File: src/rtl/alu_pkg.sv
// Shared width default and ALUoper encodings for the execute-stage ALU.
package alu_pkg;

   localparam int ALU_WIDTH = 32;

   localparam logic [2:0] OP_AND  = 3'b000;
   localparam logic [2:0] OP_OR   = 3'b001;
   localparam logic [2:0] OP_ADD  = 3'b010;
   localparam logic [2:0] OP_XOR  = 3'b011;
   localparam logic [2:0] OP_NOR  = 3'b100;
   localparam logic [2:0] OP_SLTU = 3'b101;
   localparam logic [2:0] OP_SUB  = 3'b110;
   localparam logic [2:0] OP_SLT  = 3'b111;

endpackage

File: src/rtl/alu_addsub.sv
// Shared adder: A+B when sub=0, A+~B+1 when sub=1; raw carry and signed overflow.
module alu_addsub #(
   parameter int WIDTH = 32
) (
   input  logic [WIDTH-1:0] A,
   input  logic [WIDTH-1:0] B,
   input  logic             sub,
   output logic [WIDTH-1:0] sum,
   output logic             carry,
   output logic             ovf
);

   logic [WIDTH-1:0] b_eff;
   logic [WIDTH:0]   full;

   always_comb begin
      b_eff = sub ? ~B : B;
      full  = {1'b0, A} + {1'b0, b_eff} + {{WIDTH{1'b0}}, sub};
      sum   = full[WIDTH-1:0];
      carry = full[WIDTH];
      // Operands of equal sign (after inversion) producing a result of the other sign.
      ovf   = (A[WIDTH-1] == b_eff[WIDTH-1]) && (sum[WIDTH-1] != A[WIDTH-1]);
   end

endmodule

File: src/rtl/alu.sv
// Registered 32-bit ALU: op mux over one shared add/sub, flags, one-cycle latency.
// Optional ALU_SAT_EN: ADD/SUB saturate on signed overflow instead of wrapping.
module alu
   import alu_pkg::*;
#(
   parameter int WIDTH = ALU_WIDTH
) (
   input  logic             clk,
   input  logic             rst,
   input  logic [WIDTH-1:0] Adat,
   input  logic [WIDTH-1:0] Bdat,
   input  logic [2:0]       ALUoper,
   output logic [WIDTH-1:0] Result,
   output logic             zero,
   output logic             carryout,
   output logic             overflow
);

   logic             sub;
   logic [WIDTH-1:0] sum;
   logic             carry;
   logic             ovf;

   logic [WIDTH-1:0] result_d, result_q;
   logic             zero_d, zero_q;
   logic             carry_d, carry_q;
   logic             ovf_d, ovf_q;

   assign sub = (ALUoper != OP_ADD);

   alu_addsub #(.WIDTH(WIDTH)) u_addsub (
      .A     (Adat),
      .B     (Bdat),
      .sub   (sub),
      .sum   (sum),
      .carry (carry),
      .ovf   (ovf)
   );

   always_comb begin
      result_d = '0;
      carry_d  = 1'b0;
      ovf_d    = 1'b0;
      case (ALUoper)
         OP_AND: result_d = Adat & Bdat;
         OP_OR:  result_d = Adat | Bdat;
         OP_XOR: result_d = Adat ^ Bdat;
         OP_NOR: result_d = ~(Adat | Bdat);
         OP_ADD, OP_SUB: begin
            result_d = sum;
            carry_d  = carry;
            ovf_d    = ovf;
`ifdef ALU_SAT_EN
            // Sign of A gives the direction of the overflow for both ADD and SUB.
            if (ovf)
               result_d = Adat[WIDTH-1] ? {1'b1, {(WIDTH-1){1'b0}}}
                                        : {1'b0, {(WIDTH-1){1'b1}}};
`endif
         end
         OP_SLTU: begin
            result_d = {{(WIDTH-1){1'b0}}, ~carry};
            carry_d  = carry;
         end
         OP_SLT: begin
            result_d = {{(WIDTH-1){1'b0}}, sum[WIDTH-1] ^ ovf};
            carry_d  = carry;
         end
         default: ;
      endcase
      zero_d = (result_d == '0);
   end

   always_ff @(posedge clk) begin
      if (rst) begin
         result_q <= '0;
         zero_q   <= 1'b1;
         carry_q  <= 1'b0;
         ovf_q    <= 1'b0;
      end else begin
         result_q <= result_d;
         zero_q   <= zero_d;
         carry_q  <= carry_d;
         ovf_q    <= ovf_d;
      end
   end

   assign Result   = result_q;
   assign zero     = zero_q;
   assign carryout = carry_q;
   assign overflow = ovf_q;

endmodule

File: config.mk
export PLATFORM = ihp-sg13g2
export DESIGN_NAME = alu
export DESIGN_NICKNAME = d
export VERILOG_FILES = /design/src/rtl/alu_pkg.sv /design/src/rtl/alu_addsub.sv /design/src/rtl/alu.sv
export SDC_FILE = /design/constraint.sdc
export NUM_CORES = 1
export LEC_CHECK = 0
export ABC_AREA = 1
export BUFFER_PORTS_ARGS = -buffer_cell sg13g2_buf_1
export CORE_MARGIN = 20
export CORE_UTILIZATION = 40
export CTS_CLUSTER_DIAMETER = 30
export CTS_CLUSTER_SIZE = 6
export DETAILED_ROUTE_END_ITERATION = 10
export SLEW_MARGIN = 20
export SYNTH_ARGS = -nofsm -noshare
export SYNTH_HDL_FRONTEND = slang
export SYNTH_SLANG_ARGS = --single-unit
File: constraint.sdc
create_clock -name clk -period 4.2 [get_ports clk]
set_input_delay 0.42 -clock clk [delete_from_list [all_inputs] [get_ports clk]]
set_output_delay 0.42 -clock clk [all_outputs]
set_load 0.03 [all_outputs]
File: ihp-sg13g2_excerpts/config.mk
# Excerpt of ihp-sg13g2/config.mk
# A value set with ?= is a default, which the design's own settings replace.
export DONT_USE_CELLS += \
sg13g2_lgcp_1 \
sg13g2_sighold \
sg13g2_slgcp_1 \
sg13g2_dfrbp_2
export IO_PLACER_V ?= Metal2
export IO_PLACER_H ?= Metal3
export MIN_ROUTING_LAYER    ?= Metal2
export MAX_ROUTING_LAYER    ?= Metal5
File: ihp-sg13g2_excerpts/tech.lef
# Excerpt of ihp-sg13g2/lef/sg13g2_tech.lef
LAYER Metal1
  TYPE ROUTING ;
  DIRECTION HORIZONTAL ;
  PITCH 0.42 ;
  WIDTH 0.16 ;
END Metal1
LAYER Metal2
  TYPE ROUTING ;
  DIRECTION VERTICAL ;
  PITCH 0.48 ;
  WIDTH 0.20 ;
END Metal2
LAYER Metal3
  TYPE ROUTING ;
  DIRECTION HORIZONTAL ;
  PITCH 0.42 ;
  WIDTH 0.20 ;
END Metal3
LAYER Metal4
  TYPE ROUTING ;
  DIRECTION VERTICAL ;
  PITCH 0.48 ;
  WIDTH 0.20 ;
END Metal4
LAYER Metal5
  TYPE ROUTING ;
  DIRECTION HORIZONTAL ;
  PITCH 0.42 ;
  WIDTH 0.20 ;
END Metal5
# Excerpt of ihp-sg13g2/lef/sg13g2_stdcell.lef
SITE CoreSite
  CLASS CORE ;
  SIZE 0.48 BY 3.78 ;
END CoreSite
File: ihp-sg13g2_excerpts/setRC.tcl
# Excerpt of ihp-sg13g2/setRC.tcl
# Resistance in kohm and capacitance in pF, per um of wire. Final timing uses extracted values instead.
set_layer_rc -layer Metal2 -resistance 2.53519E-03 -capacitance 1.69121E-04
set_layer_rc -layer Metal3 -resistance 1.54329E-03 -capacitance 1.82832E-04
set_layer_rc -layer Metal4 -resistance 6.31424E-04 -capacitance 1.66454E-04
set_layer_rc -layer Metal5 -resistance 6.84051E-04 -capacitance 8.57431E-05
set_wire_rc -signal -resistance 2.07259E-03 -capacitance 1.73072E-04
set_wire_rc -clock -resistance 2.48603E-03 -capacitance 1.44812E-04
File: ihp-sg13g2_excerpts/cells.lib
/* Excerpt of the cell library that the flow read, with its values unchanged. Cells: for some kinds
   of gate, the type with the most total area after synthesis of run 1. It also covers part of the
   worst setup path after synthesis of run 1. Some of that path's arcs have their delay table, with
   only the index points near the path's slews and loads. Where several tables fit an arc's edges,
   the slowest sets its delay; tables that set no delay on this path are left out. Everything else
   is left out. */
/* ihp-sg13g2/lib/sg13g2_stdcell_typ_1p20V_25C.lib */
library (sg13g2_stdcell_typ_1p20V_25C) {
  delay_model : table_lookup;
  capacitive_load_unit (1,pf);
  leakage_power_unit : "1pW";
  time_unit : "1ns";
  voltage_unit : "1V";
  nom_temperature : 25;
  nom_voltage : 1.2;
  operating_conditions (sg13g2_stdcell_typ_1p20V_25C) {
    process : 1;
    temperature : 25;
    voltage : 1.2;
  }
  lu_table_template (TIMING_DELAY_7x7ds1) {
    variable_1 : input_net_transition;
    variable_2 : total_output_net_capacitance;
  }
  cell (sg13g2_a21oi_1) {
    area : 9.072;
    cell_leakage_power : 114.477;
    pin (Y) {
      direction : "output";
      function : "!((A1*A2)+B1)";
    }
    pin (A1) {
      direction : "input";
      capacitance : 0.00301392;
    }
    pin (A2) {
      direction : "input";
      capacitance : 0.00304949;
    }
    pin (B1) {
      direction : "input";
      capacitance : 0.00287829;
    }
  }
  cell (sg13g2_buf_8) {
    area : 23.5872;
    pin (X) {
      direction : "output";
      function : "A";
      timing () {
        related_pin : "A";
        timing_sense : positive_unate;
        timing_type : combinational;
        cell_rise (TIMING_DELAY_7x7ds1) {
          index_1 ("0.0186, 0.0966");
          index_2 ("0.001, 0.1872");
          values ( \
            "0.0558704, 0.128711", \
            "0.0936785, 0.167695" \
          );
        }
      }
    }
    pin (A) {
      direction : "input";
      capacitance : 0.00856578;
    }
  }
  cell (sg13g2_dfrbpq_1) {
    area : 48.9888;
    cell_leakage_power : 510.516;
    pin (Q) {
      direction : "output";
      function : "IQ";
    }
    pin (CLK) {
      direction : "input";
      capacitance : 0.00276968;
    }
    pin (D) {
      direction : "input";
      capacitance : 0.00141962;
    }
    pin (RESET_B) {
      direction : "input";
      capacitance : 0.00508666;
    }
    ff (IQ,IQN) {
      clear : "RESET_B'";
      clocked_on : "CLK";
      next_state : "D";
    }
  }
  cell (sg13g2_inv_1) {
    area : 5.4432;
    cell_leakage_power : 63.0032;
    pin (Y) {
      direction : "output";
      function : "!(A)";
    }
    pin (A) {
      direction : "input";
      capacitance : 0.00286745;
    }
  }
  cell (sg13g2_inv_4) {
    area : 10.8864;
    pin (Y) {
      direction : "output";
      function : "!(A)";
      timing () {
        related_pin : "A";
        timing_sense : negative_unate;
        timing_type : combinational;
        cell_fall (TIMING_DELAY_7x7ds1) {
          index_1 ("0.0186, 0.0966");
          index_2 ("0.001, 0.0936, 0.156");
          values ( \
            "0.0162646, 0.0721143, 0.106943", \
            "0.0319803, 0.117677, 0.155566" \
          );
        }
      }
    }
    pin (A) {
      direction : "input";
      capacitance : 0.0112211;
    }
  }
  cell (sg13g2_nand2_1) {
    area : 7.2576;
    cell_leakage_power : 81.2456;
    pin (Y) {
      direction : "output";
      function : "!(A*B)";
      timing () {
        related_pin : "A";
        timing_sense : negative_unate;
        timing_type : combinational;
        cell_rise (TIMING_DELAY_7x7ds1) {
          index_1 ("0.0186, 0.0966");
          index_2 ("0.001, 0.0234");
          values ( \
            "0.022718, 0.0868603", \
            "0.0437056, 0.129513" \
          );
        }
      }
    }
    pin (A) {
      direction : "input";
      capacitance : 0.00288593;
    }
    pin (B) {
      direction : "input";
      capacitance : 0.00297812;
    }
  }
  cell (sg13g2_nor2_2) {
    area : 10.8864;
    pin (Y) {
      direction : "output";
      function : "!(A+B)";
      timing () {
        related_pin : "B";
        timing_sense : negative_unate;
        timing_type : combinational;
        cell_rise (TIMING_DELAY_7x7ds1) {
          index_1 ("0.0186, 0.0966");
          index_2 ("0.0234, 0.039, 0.0648");
          values ( \
            "0.0993172, 0.144975, 0.219761", \
            "0.133242, 0.179925, 0.255235" \
          );
        }
      }
    }
    pin (A) {
      direction : "input";
      capacitance : 0.00580332;
    }
    pin (B) {
      direction : "input";
      capacitance : 0.00560432;
    }
  }
  cell (sg13g2_nor3_2) {
    area : 16.3296;
    pin (Y) {
      direction : "output";
      function : "!(A+B+C)";
      timing () {
        related_pin : "B";
        timing_sense : negative_unate;
        timing_type : combinational;
        cell_rise (TIMING_DELAY_7x7ds1) {
          index_1 ("0.0186, 0.0966");
          index_2 ("0.001, 0.0468");
          values ( \
            "0.0646975, 0.269395", \
            "0.0892436, 0.298488" \
          );
        }
      }
    }
    pin (A) {
      direction : "input";
      capacitance : 0.00575969;
    }
    pin (B) {
      direction : "input";
      capacitance : 0.0057518;
    }
    pin (C) {
      direction : "input";
      capacitance : 0.00557185;
    }
  }
  cell (sg13g2_o21ai_1) {
    area : 9.072;
    pin (Y) {
      direction : "output";
      function : "!((A1+A2)*B1)";
      timing () {
        related_pin : "A1";
        timing_sense : negative_unate;
        timing_type : combinational;
        cell_rise (TIMING_DELAY_7x7ds1) {
          index_1 ("0.0186, 0.0966");
          index_2 ("0.001, 0.0234");
          values ( \
            "0.0668415, 0.223627", \
            "0.0953483, 0.256032" \
          );
        }
      }
    }
    pin (A1) {
      direction : "input";
      capacitance : 0.00337155;
    }
    pin (A2) {
      direction : "input";
      capacitance : 0.0033406;
    }
    pin (B1) {
      direction : "input";
      capacitance : 0.00320963;
    }
  }
  cell (sg13g2_xnor2_1) {
    area : 14.5152;
    pin (Y) {
      direction : "output";
      function : "!(A^B)";
      timing () {
        related_pin : "B";
        timing_sense : positive_unate;
        timing_type : combinational;
        when : "A";
        cell_fall (TIMING_DELAY_7x7ds1) {
          index_1 ("0.0186, 0.0966, 0.174");
          index_2 ("0.001, 0.0234, 0.039");
          values ( \
            "0.0719399, 0.16319, 0.226812", \
            "0.103958, 0.197621, 0.261463", \
            "0.124748, 0.219568, 0.283388" \
          );
        }
      }
    }
    pin (A) {
      direction : "input";
      capacitance : 0.00562179;
    }
    pin (B) {
      direction : "input";
      capacitance : 0.00508831;
    }
  }
}
**After elaboration in Yosys (flattened, before gate mapping)**

Index checks and enable logic that the tools add are counted.

- Register bits: 35
- Input bits: 69
- Output and inout port bits: 35
- Word-level logic and storage cells: 34

- Add/subtract/negate cells: 2
- Equality and inequality tests: 10
- Muxes and demuxes: 2
- Bitwise gates (word level): 9
- Reductions and logical operators: 7

Operators with widths:

| kind | count |
|---|---|
| one-hot mux 32 bit (7 select lines) | 1 |
| NOT 32 bit | 2 |
| adder 32 x 32 -> 33 bit | 1 |
| adder 33 x 1 -> 33 bit | 1 |
| AND 32 bit | 1 |
| zero test 32 bit | 1 |
| two-way mux 32 bit | 1 |
| bitwise OR 32 bit | 1 |
| bitwise XOR 32 bit | 1 |
| equality test 3 bit, second input constant | 4 |
| equality test 3 x 2 -> 1 bit, second input constant | 2 |
| OR reduction 2 bit | 3 |
| OR reduction 4 bit | 1 |
| equality test 3 x 1 -> 1 bit, second input constant | 1 |
| zero test 3 bit | 1 |
| inequality test 3 x 2 -> 1 bit, second input constant | 1 |
| NOT 1 bit | 3 |
| equality test 1 bit | 1 |
| logical AND 1 bit | 1 |
| inequality test 1 bit | 1 |
| bitwise XOR 1 bit | 1 |

**Logic depth before layout (Yosys ltp)**

Gate-level depths: netlist of run 1.

- Word-level depth: 9
- Mapped depth: 42
- Depth with buffers taken out: 41

**Hierarchy**

A second synthesis of run 1 with hierarchy kept.

- Cells, all modules: 846
- Area total of the unflattened synthesis: 9,059.1 µm²

Modules (own cells, without submodules):

| module | instances | cells each | area each (µm²) | sequential area each (µm²) |
|---|---|---|---|---|
| alu | 1 | 482 | 5,800.5 | 1,714.6 |
| alu_addsub | 1 | 364 | 3,258.7 | 0.0 |

**Least setup slack after synthesis of run 1**

Ideal clock, no wire load.

- Path type: in2reg
- Start point: input ALUoper[1]
- End point: register zero_q, in the netlist zero
- Library setup time: 0.121 ns
- Data arrival time: 3.124 ns
- Data required time: 4.079 ns
- Setup slack: 0.955 ns
- Stages: 37
- Buffers on the path: 1
- Path through: buf_8 inv_4 nor2_2 nand2_2 xnor2_1 xnor2_1 o21ai_1 nand2_2 nand2_2 nand2_2 nand2_2 nand3_1 nand2_2 nand3_1 nand2_2 nand3_1 nand2_2 nand3_1 nand2_2 nand3_1 nand2_2 nand3_1 nand2_2 nand3_1 nand2_2 nand3_1 nand2_2 nand3_1 nand2_2 nand3_1 nand2_1 nand2b_1 nand3_1 nand2_1 nor3_2 nand3_1 nand2_1

- Word-level cells in the longest chain between the ends: 9
- Elaborated cells on any way between the ends: 20
- Those cells by class: add/sub (2); eq/ne (10); mux (2); bitwise (2); reduce/logical (4)

RTL lines:

| item | line | text |
|---|---|---|
| from (decl) | alu.sv:12 | `input logic [2:0] ALUoper,` |
| inequality test 3 x 2 -> 1 bit | alu.sv:29 | `assign sub = (ALUoper != OP_ADD);` |
| two-way mux 32 bit | alu_addsub.sv:17 | `b_eff = sub ? ~B : B;` |
| adder 32 x 32 -> 33 bit | alu_addsub.sv:18 | `full = {1'b0, A} + {1'b0, b_eff} + {{WIDTH{1'b0}}, sub};` |
| adder 33 x 1 -> 33 bit | alu_addsub.sv:18 |  |
| inequality test 1 bit | alu_addsub.sv:22 | `ovf = (A[WIDTH-1] == b_eff[WIDTH-1]) && (sum[WIDTH-1] != A[WIDTH-1]);` |
| logical AND 1 bit | alu_addsub.sv:22 |  |
| bitwise XOR 1 bit | alu.sv:65 | `result_d = {{(WIDTH-1){1'b0}}, sum[WIDTH-1] ^ ovf};` |
| one-hot mux 32 bit (7 select lines) * | alu.sv:44 | `case (ALUoper)` |
| zero test 32 bit * | alu.sv:70 | `zero_d = (result_d == '0);` |
| to (signal assigned) | alu.sv:81 | `zero_q <= zero_d;` |
| to (decl) | alu.sv:25 | `logic zero_d, zero_q;` |

Mark *: on every way between the ends. The rest lies on a longest branch, timed or not.
A chain may end at the register's enable or synchronous reset.

**Worst setup path in the final report of run 1**

Ends and elaborated chain as after synthesis.

**Use of the excerpt's cells after synthesis of run 1**

Cells by type:

| cell type | count | area of all instances (µm²) |
|---|---|---|
| dfrbpq_1 | 35 | 1,714.6 |
| nand2_1 | 122 | 885.4 |
| inv_1 | 144 | 783.8 |
| a21oi_1 | 73 | 662.3 |
| o21ai_1 | 60 | 544.3 |
| xnor2_1 | 34 | 493.5 |
| buf_8 | 1 | 23.6 |
| nor3_2 | 1 | 16.3 |
| inv_4 | 1 | 10.9 |
| nor2_2 | 1 | 10.9 |
| types not in the excerpt (21) | 303 | 2,697.3 |
| all cells | 775 | 7,842.9 |

**Cell delays on the worst setup path before layout of run 1**

Ideal clock, no wire load.

- Path type: in2reg
- Input arrival: 0.4200 ns

Arc by arc:

| cell type | pins | edges | input transition (ns) | fanout | load (pF) | arc delay (ns) | output arrival (ns) |
|---|---|---|---|---|---|---|---|
| buf_8 | A -> X | rise -> rise | 0.0000 | 7 | 0.0296 | 0.0580 | 0.4780 |
| inv_4 | A -> Y | rise -> fall | 0.0274 | 2 | 0.0083 | 0.0227 | 0.5007 |
| nor2_2 | B -> Y | fall -> rise | 0.0143 | 8 | 0.0268 | 0.1073 | 0.6080 |
| nand2_2 | A -> Y | rise -> fall | 0.1269 | 5 | 0.0185 | 0.1031 | 0.7111 |
| xnor2_1 | B -> Y | fall -> fall | 0.0824 | 2 | 0.0073 | 0.1242 | 0.8354 |
| xnor2_1 | B -> Y | fall -> fall | 0.0638 | 3 | 0.0096 | 0.1259 | 0.9613 |
| o21ai_1 | A1 -> Y | fall -> rise | 0.0775 | 3 | 0.0109 | 0.1589 | 1.1202 |
| nand2_2 | A -> Y | rise -> fall | 0.1472 | 1 | 0.0055 | 0.0698 | 1.1900 |
| nand2_2 | A -> Y | fall -> rise | 0.0508 | 2 | 0.0092 | 0.0418 | 1.2317 |
| nand2_2 | A -> Y | rise -> fall | 0.0361 | 2 | 0.0077 | 0.0479 | 1.2797 |
| nand2_2 | A -> Y | fall -> rise | 0.0433 | 2 | 0.0059 | 0.0342 | 1.3139 |
| nand3_1 | A -> Y | rise -> fall | 0.0298 | 2 | 0.0084 | 0.0930 | 1.4069 |
| [13 not listed] | - | - | - | - | - | - | - |
| nand3_1 | A -> Y | rise -> fall | 0.0378 | 2 | 0.0084 | 0.0962 | 2.4167 |
| nand2_2 | A -> Y | fall -> rise | 0.0950 | 3 | 0.0088 | 0.0538 | 2.4705 |
| nand3_1 | A -> Y | rise -> fall | 0.0426 | 2 | 0.0084 | 0.0980 | 2.5684 |
| nand2_2 | A -> Y | fall -> rise | 0.0965 | 3 | 0.0088 | 0.0542 | 2.6227 |
| nand3_1 | A -> Y | rise -> fall | 0.0428 | 2 | 0.0057 | 0.0811 | 2.7038 |
| nand2_1 | A -> Y | fall -> rise | 0.0766 | 2 | 0.0088 | 0.0664 | 2.7702 |
| nand2b_1 | B -> Y | rise -> fall | 0.0560 | 1 | 0.0028 | 0.0573 | 2.8275 |
| nand3_1 | A -> Y | fall -> rise | 0.0355 | 2 | 0.0059 | 0.0456 | 2.8731 |
| nand2_1 | A -> Y | rise -> fall | 0.0581 | 1 | 0.0058 | 0.0636 | 2.9368 |
| nor3_2 | B -> Y | fall -> rise | 0.0527 | 1 | 0.0029 | 0.0841 | 3.0208 |
| nand3_1 | A -> Y | rise -> fall | 0.0599 | 1 | 0.0028 | 0.0691 | 3.0900 |
| nand2_1 | A -> Y | fall -> rise | 0.0556 | 1 | 0.0014 | 0.0340 | 3.1240 |

- Data arrival time: 3.1240 ns
- Data required time: 4.0792 ns
- Setup slack: 0.9552 ns

==> results of run 1 <==
[metal layers]
layer	vias up	part of all wire	track usage
Metal1	2753	-	-
Metal2	2102	0.51	0.191
Metal3	74	0.46	0.131
Metal4	2	0.031	0.00151
Metal5	-	0.0014	0
[kinds of logic after synthesis]
kind of cell / after synthesis
and+or+nand+nor: 374
buffers and inverters: 170
AOI/OAI and AO/OA: 160
xor gates and xnor gates: 35
DFF: 35
other: 1
[flip-flops by register name, summed over array words and instances (netlist names)]
name and flops:
Result 32, carryout 1, overflow 1, zero 1
[worst max-delay path: cells and delay by family]
kind	cells	cell delay, ns
AO/OA/AOI/OAI	3	0.38
AND/OR/NAND/NOR	32	2.61
buffers and inverters	3	0.38
[placed cells by master (no fill, tap or decap), types with 16 or more instances in the layout]
cell	n
nor2_1	91
nand2_1	122
nor2b_1	17
nand3_1	70
and2_1	16
a22oi_1	19
a21oi_1	73
o21ai_1	60
tiehi	35
xnor2_1	34
dfrbpq_1	35
nand2_2	25
inv_1	149
buf_1	131
[report_power, final]
part	total (mW)	internal [mW]	switching, mW
Clock	0.263	0.161	0.102
Sequential	0.489	0.486	0.00340
Combinational	0.340	0.116	0.224
Total	1.09	0.763	0.329
[path summary, 6_finish.rpt]
path,start,end,slack (ns)
hold / removal,rst,zero,0.54
setup / recovery,ALUoper[1],zero,0.47
[layout make-up]
type / count / area [sq um]
Fill cell: 1294 / 9930
Multi-Input combinational cell: 569 / 5120
Sequential cell: 35 / 1710
Timing Repair Buffer: 131 / 951
Inverter: 146 / 802
Tie cell: 35 / 254
Clock buffer: 9 / 212
Clock inverter: 5 / 27.2
==> flow_metrics.tcl, run 1 <==
set metrics [dict create \
    antenna_found_initial 0 \
    dp_slack_ns 0.362 \
    post_cts_resized 0 \
    tap-cell-count 0 \
    fmax_ghz 0.268 \
    grt_max_degree 9 \
    synth.area.mux_share 0 \
    drtAntennaViolNets 0 \
    gr-total-overflow 0 \
    core_area_sq_um 19000 \
    first_global_vias 5005 \
    p_leak_nw 631 \
    vias 4931 \
    hold_viol_final 0 \
    io_buffer_count 103 \
    yosys_warnings 1 \
    synthesis.area_sq_um 7840 \
    clk_path_buf_depth 2 \
    yosysMostFrequentCell "inv_1" \
    cp-start-kind "primary input" \
    rows 36 \
    worstMarginPinSlew_ns 0.593 \
    max-vdd-ir-drop_mv 2.02 \
    route.detailed.wl_per_inst_microns 20.2 \
    tns_ns 0 \
    rsz0062_at_grt "no" \
    synth_top_area_frac 0.219 \
    syn_area_per_cell_sq_um 10.1 \
    fin_crit_sh 0.887 \
    die_h_microns 180 \
    wirelength_microns 18800 \
    synth_comb_area_leader "simple AND/OR/NAND/NOR gates" \
    ys_top_cells_by_count "inv_1, nand2_1, nor2_1" \
    drt_iter0_markers 194 \
    cp_data_required_time_ns 4.26 \
    nNetsFinal 996 \
    viasPerCell 5.30 \
    place_congestion 0.525 \
    grt_usage 0.0793 \
    drv_fanout 0 \
    ys_ff_latch 35 \
    yosys.area_share.simple 0.393 \
    cts_max_level 3 \
    final_cells 930 \
    status "completed" \
    cts_setup_buffers 0 \
    path_max_fanout 7 \
    ioPinCount 104 \
    wl_metal2_microns 9590 \
    maxSlewViolCount 0 \
    synth_compound_area_frac 0.194 \
    wl_metal3_microns 8590 \
    place_inst 916 \
    ys_seq_area_frac 0.219 \
    die_w_microns 180 \
    synth_cell_types 31 \
    crit_slowest_cell "buf_1" \
    clk_pin_slew_ns 0.03 \
    end_kind "register" \
    p_total_mw 1.09 \
    arrival_ns 3.78 \
    finalSetupViolCount 0 \
    cts_buffers 9 \
    setup_slack_ns 0.474 \
    die_area_sq_um 32400 \
    syn_to_final_growth_pct 15.7 \
    drv_cap 0 \
    hp-class "in2reg" \
    cts_tree "built" \
    p_per_area_nw_per_um2 120 \
    metal4_length_microns 587 \
    placed_cell_area_sq_um 8840 \
    synth_xor_area_frac 0.0648 \
    grt_pass1_wl_microns 30200 \
    drc 0 \
    synth_area_leaders "dfrbpq_1, nand2_1, inv_1" \
    root_buffer "buf_8" \
    drt-pass1-iter-count 4 \
    start_util 0.413 \
    yosysTopAreaCell "dfrbpq_1" \
    netlist_instances 775 \
    hpwl_microns 15900 \
    drive_gt1_frac 0.0430 \
    hold_buffers 0 \
    slew_headroom 0.764 \
    period_minus_slack_ns 3.73 \
    fin_util 0.478 \
    whs_ns 0.536 \
    antenna_cells 0 \
    holdPathStages 3 \
    cpPeakStageDelay_ns 0.18 \
    clock-sinks 35 \
    synthFlopType "dfrbpq_1" \
    final_area_sq_um 9080 \
    worstSetupPathType "in2reg" \
]
Note: power is estimated with default switching activity, not from simulation.
==> run 2: changes to the inputs <==
--- a/config.mk
+++ b/config.mk
@@ -7,11 +7,13 @@
 export LEC_CHECK = 0
 export ABC_AREA = 1
 export BUFFER_PORTS_ARGS = -buffer_cell sg13g2_buf_1
-export CORE_MARGIN = 20
-export CORE_UTILIZATION = 40
+export CORE_MARGIN = 24
+export CORE_UTILIZATION = 59
+export CTS_BUF_LIST = sg13g2_buf_2 sg13g2_buf_4 sg13g2_buf_8
 export CTS_CLUSTER_DIAMETER = 30
 export CTS_CLUSTER_SIZE = 6
 export DETAILED_ROUTE_END_ITERATION = 10
+export PLACE_DENSITY = 0.84
 export SLEW_MARGIN = 20
 export SYNTH_ARGS = -nofsm -noshare
 export SYNTH_HDL_FRONTEND = slang
==> run 2 against run 1 <==
Sequential share of layout area is 0.17 points higher. Global-route usage is 2.1 points higher. Maximum frequency is 1.8% lower. Critical path depth stayed put. Wire length is 4.5% higher. Via count is 9.5% higher.
==> flow_metrics.tcl, run 2 (synthesis gave the netlist of run 1 again) <==
set metrics [dict create \
    p_int_mw 0.682 \
    grt_max_degree 9 \
    ioPinCount 104 \
    tns_ns 0 \
    cp-start-kind "primary input" \
    antenna_found_initial 0 \
    worstSetupPathType "in2reg" \
    first_global_vias 5214 \
    maxSlewViolCount 0 \
    grt_pass1_wl_microns 31100 \
    switching_share 0.325 \
    place_inst 916 \
    drt-pass1-iter-count 7 \
    max-vdd-ir-drop_mv 1.69 \
    final_cells 930 \
    cpPeakStageDelay_ns 0.18 \
    path_max_fanout 8 \
    cp_data_required_time_ns 4.32 \
    arrival_ns 3.91 \
    final_cell_mix "inv_1, buf_1, nand2_1" \
    drive_gt1_frac 0.0430 \
    vias 5399 \
    end_kind "register" \
    syn_to_final_growth_pct 14.7 \
    fmax_ghz 0.263 \
    clk_pin_slew_ns 0.05 \
    p_total_mw 1.01 \
    antenna_cells 0 \
    seq_power_share 0.482 \
    wirelength_microns 19600 \
    route.detailed.wl_per_inst_microns 21.1 \
    cts_tree "built" \
    layout_commonest_cell "inv_1" \
    die_area_sq_um 26700 \
    post_cts_resized 0 \
    hp-class "in2reg" \
    worstMarginPinSlew_ns 0.365 \
    fin_crit_sh 0.904 \
    p_comb_frac 0.346 \
    status "completed" \
    finalSetupViolCount 0 \
    viasPerCell 5.81 \
    tap-cell-count 0 \
    cts_max_level 3 \
    p_clk_frac 0.172 \
    hold_buffers 0 \
    place_congestion 0.544 \
    grt_usage 0.100 \
    root_buffer "buf_4" \
    p_per_area_nw_per_um2 112 \
    io_buffer_count 103 \
    cts_buffers 9 \
    clk_path_buf_depth 2 \
    crit_family "simple AND/OR/NAND/NOR gates" \
    largest_reg_flops 32 \
    gr-total-overflow 0 \
    die_h_microns 163 \
    clock-sinks 35 \
    period_minus_slack_ns 3.80 \
    hold_viol_final 0 \
    drc 0 \
    rows 29 \
    core_area_sq_um 12600 \
    p_leak_nw 267 \
    drt_iter0_markers 435 \
    start_util 0.621 \
    slew_headroom 0.855 \
    crit_slowest_cell "buf_1" \
    nNetsFinal 996 \
    worst-path-buf-inv 3 \
    cts_setup_buffers 0 \
    die_w_microns 163 \
    drtAntennaViolNets 0 \
    rsz0062_at_grt "no" \
    drv_cap 0 \
    hpwl_microns 16500 \
    power_switching_mw 0.329 \
    drv_fanout 0 \
]
[run 2: cell count changes in the layout (fill, tap and decap cells not counted)]
cell,previous run,this run
buf_4,0,9
buf_8,9,0
[run 2: power groups by stage]
stage	logic, mW	clock network (mW)	registers [mW]
3_5_place_dp	0.342	0	0.493
6_report	0.350	0.174	0.488
3_3_place_gp	0.330	0	0.493
4_1_cts	0.344	0.179	0.488
2_1_floorplan	0.224	0	0.521
5_1_grt	0.388	0.197	0.489
[run 2: metal layers]
| metal | GRT usage | wire (microns) | up-vias |
|---|---|---|---|
| Metal1 | - | - | 2757 |
| Metal4 | 0.00853 | 1580 | 14 |
| Metal3 | 0.160 | 8780 | 318 |
| Metal5 | 0 | 54 | - |
| Metal2 | 0.242 | 9230 | 2310 |
[run 2: metrics by stage]
stage / hold WS, ns / util / instance area, sq um / setup slack [ns]
global route: 0.429 / 0.712 / 9000 / 0.0952
floorplan: 0.600 / - / 8090 / 0.955
finish: 0.439 / 0.712 / 9000 / 0.405
global placement: 0.676 / 0.700 / 8840 / 0.409
CTS: 0.428 / 0.712 / 9000 / 0.521
detailed placement: 0.682 / 0.700 / 8840 / 0.321
[run 2: area by class of cell]
type	count	area (sq um)
Inverter	146	802
Sequential cell	35	1710
Clock buffer	9	131
Tie cell	35	254
Multi-Input combinational cell	569	5120
Fill cell	670	3630
Timing Repair Buffer	131	951
Clock inverter	5	27.2
[run 2: final timing paths]
| check | from | cells after the start | to |
|---|---|---|---|
| max | ALUoper[1] | 38 | zero |
| min | rst | 2 | Result[6] |
==> run 3: changes to the inputs <==
--- a/config.mk
+++ b/config.mk
@@ -7,7 +7,6 @@
 export LEC_CHECK = 0
 export ABC_AREA = 1
 export BUFFER_PORTS_ARGS = -buffer_cell sg13g2_buf_1
-export CORE_MARGIN = 24
 export CORE_UTILIZATION = 59
 export CTS_BUF_LIST = sg13g2_buf_2 sg13g2_buf_4 sg13g2_buf_8
 export CTS_CLUSTER_DIAMETER = 30
==> run 3 against run 2 <==
Sequential cell count unchanged. Utilization fell by 2.1 points. Maximum frequency barely moved. Non-clock buffer count down 1. Combinational power barely moved. Clock power up 3%. Sequential share of layout area about the same. Global-route usage rose by 1.9 points. Total power up 0.53%. Via count grew 0.65%. Critical endpoint unchanged. Largest cell class unchanged. Largest power group unchanged.
==> flow_metrics.tcl, run 3 (synthesis gave the netlist of run 1 again) <==
set metrics [dict create \
    die_area_sq_um 22600 \
    worstSetupPathType "in2reg" \
    largest_reg_flops 32 \
    maxSlewViolCount 0 \
    max-vdd-ir-drop_mv 2.32 \
    tns_ns 0 \
    drv_cap 0 \
    cts_tree "built" \
    layout_commonest_cell "inv_1" \
    final_cells 929 \
    post_cts_resized 0 \
    end_kind "register" \
    worstMarginPinSlew_ns 0.542 \
    cp-start-kind "primary input" \
    status "completed" \
    cp_data_required_time_ns 4.32 \
    arrival_ns 3.91 \
    nNetsFinal 995 \
    fmax_ghz 0.264 \
    period_minus_slack_ns 3.79 \
    rsz0062_at_grt "no" \
    path_max_fanout 8 \
    rows 30 \
    io_buffer_count 103 \
    placed_cell_area_sq_um 8830 \
    metal4_length_microns 1420 \
    multi_input_area_sq_um 5120 \
    seqCellArea_sq_um 1710 \
    first_global_vias 5207 \
    drv_fanout 0 \
    hp-class "in2reg" \
    viasPerCell 5.85 \
    slew_headroom 0.784 \
    grt_pass1_wl_microns 31100 \
    die_w_microns 150 \
    final_cell_mix "inv_1, buf_1, nand2_1" \
    cts_buffers 9 \
    gr-total-overflow 0 \
    cts_setup_buffers 0 \
    tap-cell-count 0 \
    clk_path_buf_depth 2 \
    fin_crit_sh 0.903 \
    grt_usage 0.119 \
    cpPeakStageDelay_ns 0.20 \
    start_util 0.603 \
    syn_to_final_growth_pct 14.6 \
    fin_util 0.691 \
    antenna_found_initial 0 \
    drt-pass1-iter-count 5 \
    clk_pin_slew_ns 0.05 \
    root_buffer "buf_4" \
    place_inst 915 \
    crit_slowest_cell "buf_1" \
    fillerInstances 702 \
    finalSetupViolCount 0 \
    p_per_area_nw_per_um2 113 \
    hold_buffers 0 \
    final_area_sq_um 8990 \
    grt_max_degree 9 \
    vias 5434 \
    wl_metal2_microns 9510 \
    drive_gt1_frac 0.0441 \
    wirelength_microns 19200 \
    p_leak_nw 287 \
    clock-sinks 35 \
    route.detailed.wl_per_inst_microns 20.7 \
    hpwl_microns 15900 \
    drtAntennaViolNets 0 \
    place_congestion 0.516 \
    ioPinCount 104 \
    cpMostUsedCell "nand2_2" \
    wl_metal3_microns 8280 \
    cts_max_level 3 \
    core_area_sq_um 13000 \
    p_total_mw 1.02 \
    antenna_cells 0 \
    hold_viol_final 0 \
    drt_iter0_markers 491 \
    drc 0 \
    die_h_microns 150 \
]
==> run 3: changes by cell type in the layout (fill, tap and decap cells not counted), sizes merged <==
cell / delta
buf: -1
==> run 3: critical path: cells and delay by family <==
kind / cells / cell delay (ns)
AOI/OAI and AO/OA: 3 / 0.39
buffers and inverters: 3 / 0.44
and+or+nand+nor: 32 / 2.66
==> run 3: worst paths after layout <==
path                       start         to  slack, ns  cells past startpoint
worst max-delay path  ALUoper[2]       zero       0.41                     38
worst min-delay path         rst  Result[3]       0.36                      2
==> run 3: layout make-up <==
class / count / area share
Sequential cell: 35 / 0.191
Tie cell: 35 / 0.0283
Timing Repair Buffer: 130 / 0.105
Clock inverter: 5 / 0.00303
Multi-Input combinational cell: 569 / 0.569
Inverter: 146 / 0.0892
Clock buffer: 9 / 0.0145
==> run 3: power breakdown <==
part	switching, mW	internal [mW]
clock network	0.0979	0.0823
registers	0.00376	0.484
logic	0.233	0.116
total	0.334	0.682
==> run 3: per-layer routing <==
layer,share of wire,vias up,track usage
Metal5,0.0012,-,0
Metal2,0.49,2392,0.298
Metal3,0.43,282,0.185
Metal1,-,2755,-
Metal4,0.074,5,0.00675
==> run 3: stage by stage <==
stage / hold slack (ns) / setup WS (ns)
floorplan: 0.600 / 0.955
global placement: 0.602 / 0.447
detailed placement: 0.605 / 0.279
CTS: 0.349 / 0.522
global route: 0.345 / 0.00525
finish: 0.357 / 0.407
